<file path="src/rtl/ahb_ext_mem_backend_if.sv">
// External request/response interface between the AHB slave and its memory backend.
// The slave drives requests (master modport); the backend services them (slave modport).
interface ahb_ext_mem_backend_if #(
  parameter int AddresseWidth = 4,
  parameter int DataWidth     = 32
);
  logic                     Write;
  logic                     Read;
  logic [AddresseWidth-1:0] AddressOUT;
  logic [DataWidth-1:0]     OutputData;
  logic [DataWidth-1:0]     InData;
  logic                     ValidRead;
  logic                     WriteDone;
  logic                     StopOp;
  logic                     ReadyToWork;

  modport master (
    output Write, Read, AddressOUT, OutputData,
    input  InData, ValidRead, WriteDone, StopOp, ReadyToWork
  );

  modport slave (
    input  Write, Read, AddressOUT, OutputData,
    output InData, ValidRead, WriteDone, StopOp, ReadyToWork
  );
endinterface

</file>
<file path="src/rtl/ahb_ext_mem_backend.sv">
// Memory backend for the AHB slave's external interface: services one read or write at a
// time from an internal word memory after a fixed number of wait states.
module ahb_ext_mem_backend #(
  parameter int AddresseWidth = 4,
  parameter int DataWidth     = 32,
  parameter int MemDepth      = 16,
  parameter int WaitStates    = 2
) (
  input logic                  HCLK,
  input logic                  HRESETn,
  ahb_ext_mem_backend_if.slave bus
);

  typedef enum logic [1:0] {IDLE, BUSY, DONE, ERR} state_t;

  localparam logic [3:0] WaitLoad = 4'(WaitStates);
  localparam bit         ZeroWait = (WaitStates == 0);

  state_t                   state;
  logic [3:0]               wait_cnt;
  logic [AddresseWidth-1:0] cap_addr;
  logic [DataWidth-1:0]     cap_data;
  logic                     cap_write;

  logic [DataWidth-1:0]     in_data_q;
  logic                     valid_read_q;
  logic                     write_done_q;
  logic                     stop_op_q;
  logic                     ready_q;

  logic [DataWidth-1:0]     mem [MemDepth];

  logic                     req_valid;
  logic                     req_err;
  logic                     in_range;
  logic                     enter_done;
  logic [AddresseWidth-1:0] acc_addr;
  logic [DataWidth-1:0]     acc_data;
  logic                     acc_write;

  // The access that completes on this edge: straight from the bus when there are no
  // wait states, otherwise from the captured request.
  // NOTE: every signal gets a default at the top of always_comb so no path leaves it
  // unassigned; a missing default would infer a latch.
  always_comb begin
    in_range   = (32'(bus.AddressOUT) < 32'(MemDepth));
    req_valid  = (state == IDLE) && (bus.Write || bus.Read);
    req_err    = (bus.Write && bus.Read) || !in_range;
    enter_done = 1'b0;
    acc_addr   = cap_addr;
    acc_data   = cap_data;
    acc_write  = cap_write;
    if (state == IDLE) begin
      acc_addr   = bus.AddressOUT;
      acc_data   = bus.OutputData;
      acc_write  = bus.Write;
      enter_done = req_valid && !req_err && ZeroWait;
    end else if (state == BUSY) begin
      enter_done = (wait_cnt == 4'd1);
    end
  end

  // NOTE: state and registered outputs use non-blocking assignments so every flop
  // samples pre-edge values regardless of statement order.
  always_ff @(posedge HCLK or negedge HRESETn) begin
    if (!HRESETn) begin
      state        <= IDLE;
      wait_cnt     <= 4'd0;
      cap_addr     <= '0;
      cap_data     <= '0;
      cap_write    <= 1'b0;
      in_data_q    <= '0;
      valid_read_q <= 1'b0;
      write_done_q <= 1'b0;
      stop_op_q    <= 1'b0;
      ready_q      <= 1'b1;
    end else begin
      valid_read_q <= 1'b0;
      write_done_q <= 1'b0;
      stop_op_q    <= 1'b0;

      if (enter_done) begin
        if (acc_write) begin
          write_done_q <= 1'b1;
        end else begin
          valid_read_q <= 1'b1;
          in_data_q    <= mem[acc_addr];
        end
      end

      case (state)
        IDLE: begin
          if (req_valid) begin
            cap_addr  <= bus.AddressOUT;
            cap_data  <= bus.OutputData;
            cap_write <= bus.Write;
            wait_cnt  <= WaitLoad;
            ready_q   <= 1'b0;
            if (req_err) begin
              state     <= ERR;
              stop_op_q <= 1'b1;
            end else if (ZeroWait) begin
              state <= DONE;
            end else begin
              state <= BUSY;
            end
          end
        end
        BUSY: begin
          wait_cnt <= wait_cnt - 4'd1;
          if (wait_cnt == 4'd1) state <= DONE;
        end
        DONE, ERR: begin
          state   <= IDLE;
          ready_q <= 1'b1;
        end
        default: begin
          state   <= IDLE;
          ready_q <= 1'b1;
        end
      endcase
    end
  end

  // NOTE: the memory is cleared by reset because a read after reset must return zero;
  // a reset-free RAM macro would not honour that.
  always_ff @(posedge HCLK or negedge HRESETn) begin
    if (!HRESETn) begin
      for (int i = 0; i < MemDepth; i++) mem[i] <= '0;
    end else if (enter_done && acc_write) begin
      mem[acc_addr] <= acc_data;
    end
  end

  assign bus.InData      = in_data_q;
  assign bus.ValidRead   = valid_read_q;
  assign bus.WriteDone   = write_done_q;
  assign bus.StopOp      = stop_op_q;
  assign bus.ReadyToWork = ready_q;

endmodule

</file>
<file path="src/flat_wrapper.sv">
// flat-port wrapper written by rule: the top's interface ports become plain ports
module ahb_ext_mem_backend_flat 
#(
  parameter int AddresseWidth = 4,
  parameter int DataWidth     = 32,
  parameter int MemDepth      = 16,
  parameter int WaitStates    = 2
)
  (HCLK, HRESETn, bus_Write, bus_Read, bus_AddressOUT, bus_OutputData, bus_InData, bus_ValidRead, bus_WriteDone, bus_StopOp, bus_ReadyToWork);
  ahb_ext_mem_backend_if #(.AddresseWidth(AddresseWidth), .DataWidth(DataWidth)) bus_i ();
  input logic HCLK;
  input logic HRESETn;
  input wire logic [$bits(bus_i.Write)-1:0] bus_Write;
  input wire logic [$bits(bus_i.Read)-1:0] bus_Read;
  input wire logic [$bits(bus_i.AddressOUT)-1:0] bus_AddressOUT;
  input wire logic [$bits(bus_i.OutputData)-1:0] bus_OutputData;
  output wire logic [$bits(bus_i.InData)-1:0] bus_InData;
  output wire logic [$bits(bus_i.ValidRead)-1:0] bus_ValidRead;
  output wire logic [$bits(bus_i.WriteDone)-1:0] bus_WriteDone;
  output wire logic [$bits(bus_i.StopOp)-1:0] bus_StopOp;
  output wire logic [$bits(bus_i.ReadyToWork)-1:0] bus_ReadyToWork;
  assign bus_i.Write = bus_Write;
  assign bus_i.Read = bus_Read;
  assign bus_i.AddressOUT = bus_AddressOUT;
  assign bus_i.OutputData = bus_OutputData;
  assign bus_InData = bus_i.InData;
  assign bus_ValidRead = bus_i.ValidRead;
  assign bus_WriteDone = bus_i.WriteDone;
  assign bus_StopOp = bus_i.StopOp;
  assign bus_ReadyToWork = bus_i.ReadyToWork;
  ahb_ext_mem_backend #(.AddresseWidth(AddresseWidth), .DataWidth(DataWidth), .MemDepth(MemDepth), .WaitStates(WaitStates)) u_core (.HCLK(HCLK), .HRESETn(HRESETn), .bus(bus_i));
endmodule
</file>
<file path="config.mk">
export PLATFORM = asap7
export DESIGN_NAME = ahb_ext_mem_backend_flat
export DESIGN_NICKNAME = d
export VERILOG_FILES = /design/src/rtl/ahb_ext_mem_backend_if.sv /design/src/rtl/ahb_ext_mem_backend.sv /design/src/flat_wrapper.sv
export SDC_FILE = /design/constraint.sdc
export NUM_CORES = 1
export LEC_CHECK = 0
export BUFFER_PORTS_ARGS = -buffer_cell BUFx2_ASAP7_75t_R
export CAP_MARGIN = 20
export CORE_MARGIN = 1
export CORE_UTILIZATION = 65
export CORNER = WC
export DETAILED_ROUTE_END_ITERATION = 10
export GPL_TIMING_DRIVEN = 0
export PLACE_DENSITY = 0.83
export SETUP_SLACK_MARGIN = 10.0
export SLEW_MARGIN = 0
export SYNTH_ARGS = -nofsm -noshare
export SYNTH_HDL_FRONTEND = slang
export SYNTH_SLANG_ARGS = --single-unit
</file>
<file path="constraint.sdc">
# times in ps, capacitances in fF
create_clock -name HCLK -period 1060 [get_ports HCLK]
set_input_delay 53 -clock HCLK [delete_from_list [all_inputs] [get_ports HCLK]]
set_output_delay 53 -clock HCLK [all_outputs]
set_load 5 [all_outputs]
</file>
* Word-level counts from Yosys, hierarchy flattened
Cells that the tools add are included.
** Cells by class
- Multiplexer cells :: 26
- Equality and inequality tests :: 6
- Multipliers :: 0
- Bitwise logic cells :: 2
- Add/sub/neg operators :: 1
- Reductions and logical operators :: 14
- Shifts and indexed selects :: 0
- Div/mod/pow operators :: 0
- $lt $le $gt $ge :: 2
** Operators by type and width (number)
- $bwmux 512 :: 1
- $bmux 32 s4 :: 1
- $demux 32 s4 :: 1
- $mux 32 :: 4
- $mux 1 :: 11
- $reduce_and 2->1 :: 5
- $mux 4 :: 2
- $pmux 4 s2 :: 1
- $mux 2 :: 3
- $pmux 2 s3 :: 1
- $ge 5x5->1 const B :: 1
- $lt 5x1->1 const B :: 1
- $not 4->5 :: 1
- $eq 2x2->1 const B :: 2
- $eq 4x1->1 const B :: 1
- $logic_and 1x1->1 :: 4
- $reduce_bool 2->1 :: 2
- $sub 4x1->4 const B :: 1
- $eq 2x1->1 const B :: 1
- $logic_not 2->1 :: 1
- $ne 2x1->1 const B :: 1
- $ne 2x2->1 const B :: 1
- $pmux 1 s2 :: 1
- $reduce_or 2->1 :: 1
- other kinds (2) :: 2
** Storage, ports and cells
- Bits in read-only memories :: 0
- Bits in registers :: 591
- RAM bits :: 0
- Output and inout bits :: 36
- Memories kept :: 0
- Input port bits :: 40
- Bits in latches :: 0

* Depth between registers and ports, before layout
Gate-level depths: netlist of run 1.
- Word-level depth :: 8
- Depth in mapped cells :: 11
- Depth with buffers taken out :: 7

* Least setup slack after synthesis of run 1
No wires, ideal clock.
- Kind :: flip-flop to flip-flop
- Start :: reg u_core.wait_cnt[0]
- End :: reg u_core.mem[161] (netlist bit)
- Arrival time :: 479.2 ps
- Required time :: 1026.0 ps
- Library setup time :: 34.0 ps
- Setup slack :: 546.8 ps
- Stages on the path, launching flop included :: 9
- Cell sequence :: DFFASRHQNx1 -> OR4x1 -> OR3x2 -> INVx3 -> BUFx12f -> AND3x1 -> BUFx6f -> BUFx3 -> OA21x2
** Between the ends
- Longest elaborated chain between the ends :: 4
** Ends and longest elaborated chain
- start: declaration :: RTL line ahb_ext_mem_backend.sv:20 : logic [3:0] wait_cnt;
- start signal: assignment :: RTL line ahb_ext_mem_backend.sv:97 : wait_cnt <= WaitLoad;
- start signal: assignment :: RTL line ahb_ext_mem_backend.sv:110 : wait_cnt <= wait_cnt - 4'd1;
- $eq 4x1->1 :: RTL line ahb_ext_mem_backend.sv:59 : enter_done = (wait_cnt == 4'd1);
- $mux 1 :: RTL line ahb_ext_mem_backend.sv:58 : end else if (state == BUSY) begin
- $mux 1 :: RTL line ahb_ext_mem_backend.sv:53 : if (state == IDLE) begin
- $logic_and 1x1->1 :: RTL line ahb_ext_mem_backend.sv:130 : end else if (enter_done && acc_write) begin
- end signal: indexed assignment :: RTL line ahb_ext_mem_backend.sv:131 : mem[acc_addr] <= acc_data;
- end: declaration :: RTL line ahb_ext_mem_backend.sv:31 : logic [DataWidth-1:0] mem [MemDepth];
No other way between the ends.
A chain may end at the register's enable or synchronous reset.

* Worst setup path in the final report of run 1
- Start :: reg u_core.state[1]
- End :: reg u_core.mem[107] (netlist bit)
** Between the ends
- Longest elaborated chain between the ends :: 8
- Elaborated cells between the ends (all ways) :: 15
** Ends and longest elaborated chain
- start: declaration :: RTL line ahb_ext_mem_backend.sv:19 : state_t state;
- start signal: assignment :: RTL line ahb_ext_mem_backend.sv:67 : state <= IDLE;
- start signal: assignment :: RTL line ahb_ext_mem_backend.sv:100 : state <= ERR;
- start signal: assignment :: RTL line ahb_ext_mem_backend.sv:103 : state <= DONE;
- $logic_not 2->1 :: RTL line ahb_ext_mem_backend.sv:53
- $mux 4 :: RTL line ahb_ext_mem_backend.sv:53
- $not 4->5 (not written as such) :: RTL line ahb_ext_mem_backend.sv:131
- $ge 5x5->1 (not written as such) / $lt 5x1->1 (equally long branches) :: RTL line ahb_ext_mem_backend.sv:131
- $logic_and 1x1->1 (not written as such) :: RTL line ahb_ext_mem_backend.sv:131
- $mux 32 (not written as such) :: RTL line ahb_ext_mem_backend.sv:131
- $demux 32 s4 :: RTL line ahb_ext_mem_backend.sv:131
- $bwmux 512 :: RTL line ahb_ext_mem_backend.sv:131
Parallel ways exist; a longest one is shown, timed or not.

==> flow_metrics.py, run 1 <==
metrics = {
    "yosys": {
        "yosysMostFrequentCell": "OA21x2",
        "synth_ff_type": "DFFASRHQNx1",
        "synthArstFlopShare_pct": 100,
        "synth_top_area_share_pct": 48.9,
        "synth_top_cell_by_area": "DFFASRHQNx1",
        "synth.area.top_cells": "DFFASRHQNx1 (49%), OA21x2 (13%), NAND2x1 (6.0%)",
        "synth_area_per_cell_sq_um": 0.147,
        "synth.distinct_cells": 32,
        "ys_warn_count": 1,
        "syn_area_sq_um": 458,
        "ys_ff_latch": 591,
        "syn_inst": 3122,
        "synthTopCellsByCount": "OA21x2 (603), DFFASRHQNx1 (591), INVx1 (338), NAND2x1 (315), AND2x2 (226)",
        "seq_area_frac_synth_pct": 48.9,
    },
    "global_routing": {
        "grt_pass1_wl_mm": 18.5,
        "grt_pass1_vias": 30400,
        "grt-ovfl-total": 0,
        "grt_max_degree": 74,
        "globalRouteTotalUtil_pct": 18.4,
    },
    "clock_network": {
        "cts.sinks": 591,
        "htree_levels": 2,
        "max-clock-path-buffers": 3,
        "clk_pin_slew_ps": 23,
        "clk-insertion-delay-late_ps": 142,
        "cts_tree": "done",
        "clockRootBuffer": "BUFx8",
        "cts_setup_buffers": 0,
        "cts-buffers-inserted": 35,
    },
    "status": {
        "run_status": "completed",
    },
    "routing": {
        "remaining_drc_errors": 0,
        "vias": 34300,
        "drtPass1Iterations": 4,
        "m2Wirelength_mm": 3.52,
        "drt_iter0_markers": 963,
        "ant_nets": 0,
        "wl_m4_mm": 2.43,
        "vias_per_cell": 8.14,
        "routed_wl_mm": 12.7,
        "avgRoutedWirePerCell_microns": 3.02,
        "wl_m3_mm": 6.38,
    },
    "setup_path": {
        "startpoint_type": "register",
        "cp-end-kind": "register",
        "crit_arrival_ps": 747,
        "critPathLaunch": "u_core.state[1]",
        "cp_max_fo": 10,
        "regToRegEndpoint": "u_core.mem[107]",
        "r2r_slack_ps": 414,
        "r2r_cells": 10,
        "cp.required_ps": 1161,
        "critPathKind": "reg -> reg",
        "r2r_start": "u_core.state[1]",
    },
    "timing": {
        "period_needed_ps": 646,
        "relSlewSlack_pct": 41.2,
        "fin_crit_sh_pct": 60.9,
        "final.setup.tns_ps": 0,
        "fin_skew_ps": 16.3,
        "drv_slew": 0,
        "setup_viol": 0,
        "finalHoldViolCount": 0,
        "fmax_mhz": 1550,
        "holdWs_ps": 5.74,
        "rsz0062_at_grt": "no",
        "fin_ws_ps": 414,
        "tightest_slew_ps": 188,
    },
    "final_layout": {
        "syn2layout_area_growth_pct": 14.0,
        "num_antenna_cells": 0,
        "drive_gt1_share_pct": 36.1,
        "nets": 3979,
    },
    "worst_hold_path": {
        "hp-start": "bus_OutputData[10]",
        "whs_endpoint": "u_core.cap_data[10]",
        "min_path_cells": 4,
        "hold_class": "in -> reg",
    },
    "die": {
        "die_w_microns": 28.6,
        "die_height_microns": 28.6,
        "rows": 98,
        "placeableCoreArea_sq_um": 702,
        "io_pins": 76,
        "die_area_sq_um": 815,
        "start_util_pct": 65.3,
    },
    "power": {
        "peakVddDrop_mv": 2.64,
        "power_density_mw_per_mm2": 4450,
        "p_seq_share_pct": 34.9,
        "clockPowerShare_pct": 16.6,
        "power_mw": 2.33,
        "p_int_mw": 1.34,
        "p_sw_share_pct": 42.1,
        "p_sw_mw": 0.980,
        "pwr-share-comb_pct": 48.5,
        "p_leak_nw": 5980,
    },
    "place": {
        "dp_hpwl_mm": 9.37,
        "place_congestion": 0.657,
        "io_buffer_count": 75,
        "pre_cts_slack_ps": 440,
    },
    "run": {
        "maxCapViolCount": 0,
    },
}
[area by class of cell]
cell class,count,area (sq um)
Sequential cell,591,224
Multi-Input combinational cell,1923,196
Fill cell,3442,179
Tie cell,591,25.9
Buffer,268,23.0
Timing Repair Buffer,190,17.0
Inverter,339,14.9
Clock buffer,48,12.2
Tap cell,246,7.17
Clock inverter,15,1.98
[worst max path at each step]
stage | endpoint | slack [ps]
2_1_floorplan | u_core.mem[161] | 547
3_3_place_gp | u_core.bus.ReadyToWork | -1303
3_5_place_dp | u_core.mem[107] | 440
4_1_cts | u_core.mem[107] | 427
5_1_grt | u_core.mem[107] | 405
6_report | u_core.mem[107] | 414
[layout by cell type (no fill, tap or decap), types with 4 or more instances in the layout]
master	instances
AO222x2	32
INVx1	338
BUFx24	8
TIEHIx1	591
OAI22x1	64
BUFx12f	4
AOI21x1	213
OA31x2	32
NAND2x1	315
AND3x1	23
DFFASRHQNx1	591
INVx3	6
OR4x1	98
BUFx8	12
BUFx3	59
OR3x1	18
AND2x2	226
BUFx2	365
BUFx16f	30
AO21x1	99
OR2x2	4
BUFx6f	25
INVx4	4
OA21x2	603
NOR2x1	178
[state kept, by name (all words and copies together) (netlist names)]
register and count:
u_core.bus.WriteDone 1, u_core.cap_addr 4, u_core.bus.ValidRead 1, u_core.bus.ReadyToWork 1
u_core.state 2, u_core.bus.StopOp 1, u_core.mem 512, u_core.cap_write 1
u_core.wait_cnt 4, u_core.bus.InData 32, u_core.cap_data 32
[routing by layer]
layer	part of all wire (%)	track usage (%)	up-vias
M1	-	-	11300
M2	28	40.9	18900
M3	50	38.7	3719
M4	19	7.37	313
M5	2.6	3.18	14
M6	0.28	0.278	0
M7	0	0	-
[what timing repair did]
item | in CTS | in global routing
hold buffers | 107 | 0
endpoints found under the hold margin | 97 | 0
setup endpoints to repair | 0 | 0
[kinds of logic after synthesis]
family	count (synthesis)	synth area share, %
AOI/OAI and AO/OA	1047	25.6
buffers and inverters	607	8.27
and+or+nand+nor	876	17.2
DFF	591	48.9
other	1	0.00955
[power by group through the flow]
stage                     Sequential, mW  Clock (mW)  Combinational (mW)
after global routing               0.817       0.397                1.15
after floorplan                    0.799           0               0.838
after global placement             0.828           0                1.06
after detailed placement           0.818           0                1.07
after CTS                          0.809       0.382                1.10
final                              0.811       0.386                1.13
[worst max-delay path, cell delays in order (launching register included)]
cell         delay, ps
DFFASRHQNx1         93
BUFx6f              42
NAND2x2             23
BUFx6f              33
BUFx2               60
BUFx3               69
NOR2x1              26
AO21x1              84
BUFx2               90
NAND2x1             39
OA21x2              37
[per-stage QoR]
step	utilization, %	cell area, sq um	cells
6_report	74.5	522	4211
5_1_grt	74.5	522	4211
4_1_cts	74.5	522	4211
3_5_place_dp	71.3	500	4041
3_3_place_gp	70.8	497	4033
2_1_floorplan	-	484	3712
Power figures use the tool's default switching activity.
==> run 2, diff against run 1 <==
--- a/config.mk
+++ b/config.mk
@@ -8,11 +8,11 @@
 export BUFFER_PORTS_ARGS = -buffer_cell BUFx2_ASAP7_75t_R
 export CAP_MARGIN = 20
 export CORE_MARGIN = 1
-export CORE_UTILIZATION = 65
+export CORE_UTILIZATION = 57
 export CORNER = WC
 export DETAILED_ROUTE_END_ITERATION = 10
 export GPL_TIMING_DRIVEN = 0
-export PLACE_DENSITY = 0.83
+export PLACE_DENSITY = 0.77
 export SETUP_SLACK_MARGIN = 10.0
 export SLEW_MARGIN = 0
 export SYNTH_ARGS = -nofsm -noshare
==> constraint.sdc (replaced) <==
# times in ps, capacitances in fF
create_clock -name HCLK -period 561 [get_ports HCLK]
set_input_delay 28.05 -clock HCLK [delete_from_list [all_inputs] [get_ports HCLK]]
set_output_delay 28.05 -clock HCLK [all_outputs]
set_load 5 [all_outputs]
==> run 2 against run 1 <==
Critical path depth unchanged. Cell area increased by 3.2%. Combinational power increased by 100%. Non-clock buffer count increased by 84. Clock power increased by 94%. Power increased by 95%. Fmax increased by 16%. Sequential cell count unchanged. Sequential share of layout area decreased by 1.3 points. Via count increased by 0.55%. Critical path type unchanged. Largest cell class unchanged.
==> flow_metrics.py, run 2 (synthesis gave the netlist of run 1 again) <==
metrics = {
    "place": {
        "placed_area_sq_um": 501,
        "dp_hpwl_mm": 9.35,
        "dp_cells": 4057,
        "place_congestion": 0.631,
        "io_buffer_count": 75,
    },
    "timing": {
        "setup_viol": 0,
        "tightest_slew_ps": 157,
        "relSlewSlack_pct": 50.8,
        "period_needed_ps": 559,
        "finalHoldViolCount": 0,
        "fmax_mhz": 1790,
        "fin_crit_sh_pct": 99.6,
        "fin_skew_ps": 15.5,
        "drv_slew": 0,
        "final.setup.tns_ps": 0,
        "rsz0062_at_grt": "yes",
    },
    "clock_network": {
        "clockRootBuffer": "BUFx8",
        "cts.sinks": 591,
        "cts_tree": "done",
        "clk-insertion-delay-late_ps": 139,
        "htree_levels": 2,
        "max-clock-path-buffers": 3,
        "cts-buffers-inserted": 35,
        "clk_pin_slew_ps": 23,
    },
    "final_layout": {
        "stdcell_count": 4310,
        "drive_gt1_share_pct": 37.9,
        "layout.area.seq_sq_um": 224,
        "num_antenna_cells": 0,
        "syn2layout_area_growth_pct": 17.7,
        "final_core_util_pct": 67.9,
        "layout_common_cells": "OA21x2 (603), DFFASRHQNx1 (591), TIEHIx1 (591)",
        "largest_reg_flops": 512,
        "multi_input_area_sq_um": 197,
        "top_register": "u_core.mem",
        "nets": 4063,
        "final_area_sq_um": 539,
        "fillers": 4004,
        "final_common_cell": "OA21x2",
    },
    "global_routing": {
        "grt_pass1_vias": 29000,
        "globalRouteTotalUtil_pct": 16.3,
        "grt_max_degree": 74,
        "grt-ovfl-total": 0,
        "grt_pass1_wl_mm": 18.3,
    },
    "power": {
        "peakVddDrop_mv": 3.19,
        "p_leak_nw": 6520,
        "power_density_mw_per_mm2": 8410,
        "power_mw": 4.53,
    },
    "setup_path": {
        "r2r_cells": 10,
        "critPathLaunch": "u_core.state[0]",
        "cp-end-kind": "register",
        "crit_path_end": "u_core.bus.InData[26]",
        "critPathKind": "reg -> reg",
        "crit_arrival_ps": 680,
        "cp_max_fo": 10,
        "r2r_slack_ps": 2,
        "cp.required_ps": 683,
        "startpoint_type": "register",
        "r2r_start": "u_core.state[0]",
        "regToRegEndpoint": "u_core.bus.InData[26]",
    },
    "die": {
        "die_area_sq_um": 921,
        "placeableCoreArea_sq_um": 795,
        "io_pins": 76,
        "start_util_pct": 57.7,
        "rows": 104,
        "die_w_microns": 30.4,
        "die_height_microns": 30.4,
    },
    "routing": {
        "remaining_drc_errors": 0,
        "drt_iter0_markers": 771,
        "routed_wl_mm": 12.9,
        "drtPass1Iterations": 4,
        "avgRoutedWirePerCell_microns": 2.98,
        "vias_per_cell": 8.00,
        "ant_nets": 0,
        "vias": 34500,
    },
    "worst_hold_path": {
        "hold_class": "in -> reg",
        "min_path_cells": 5,
    },
    "run": {
        "maxCapViolCount": 0,
    },
    "status": {
        "run_status": "completed",
    },
}
-- run 2: repair_timing --
action | CTS | global route
setup endpoints to repair | 514 | 484
hold buffers | 146 | 2
gates cloned | 0 | 2
pin swaps | 8 | 54
hold endpoints to repair | 269 | 2
setup buffers | 20 | 21
-- run 2: cell type report --
| cell class | instances | share of cell area [%] |
|---|---|---|
| tie | 591 | 4.79 |
| timing repair buffer | 275 | 4.51 |
| sequential | 591 | 41.5 |
| tap | 261 | 1.41 |
| clock buffer | 52 | 2.44 |
| multi-input combinational | 1923 | 36.5 |
| buffer | 267 | 5.76 |
| clock inverter | 11 | 0.233 |
| inverter | 339 | 2.76 |
-- run 2: metrics by stage --
| stage | worst slack [ps] | hold slack, ps |
|---|---|---|
| after floorplan | 47.8 | -14.8 |
| after global placement | -1748 | 68.1 |
| after detailed placement | -60.5 | 52.1 |
| after CTS | 8.55 | 0.153 |
| after global routing | -2.58 | 0.398 |
| final | 2.42 | 6.26 |
-- run 2: critical path, stage by stage (launching register included) --
cell and delay, ps:
DFFASRHQNx1 87, BUFx6f 36, NAND2x2 18, BUFx6f 30, AOI21x1 50, BUFx6f 57, BUFx6f 45, NOR2x1 19
OR4x1 67, AO222x2 78, OA31x2 42
-- run 2: how the worst min path moves through the flow --
stage                            start                      to  slack (ps)
floorplan                      HRESETn  u_core.bus.ReadyToWork         -15
global route         bus_AddressOUT[2]      u_core.cap_addr[2]         0.4
global placement    bus_OutputData[12]     u_core.cap_data[12]          68
CTS                          bus_Write       u_core.bus.StopOp         0.2
finish                       bus_Write       u_core.bus.StopOp           6
detailed placement             HRESETn     u_core.cap_data[28]          52
-- run 2: power breakdown --
group	leakage [nW]	internal [mW]	total [mW]	switching, mW
clock network	297	0.390	0.747	0.357
registers	1430	1.32	1.53	0.210
logic	4790	0.947	2.26	1.31
-- run 2: metal layers --
metal	up-vias	GRT usage [%]	wire, microns
M7	-	0	0
M2	19400	38.1	4020
M6	0	0	12
M3	3298	33.9	6440
M4	279	5.96	2150
M1	11500	-	-
M5	20	2.25	237
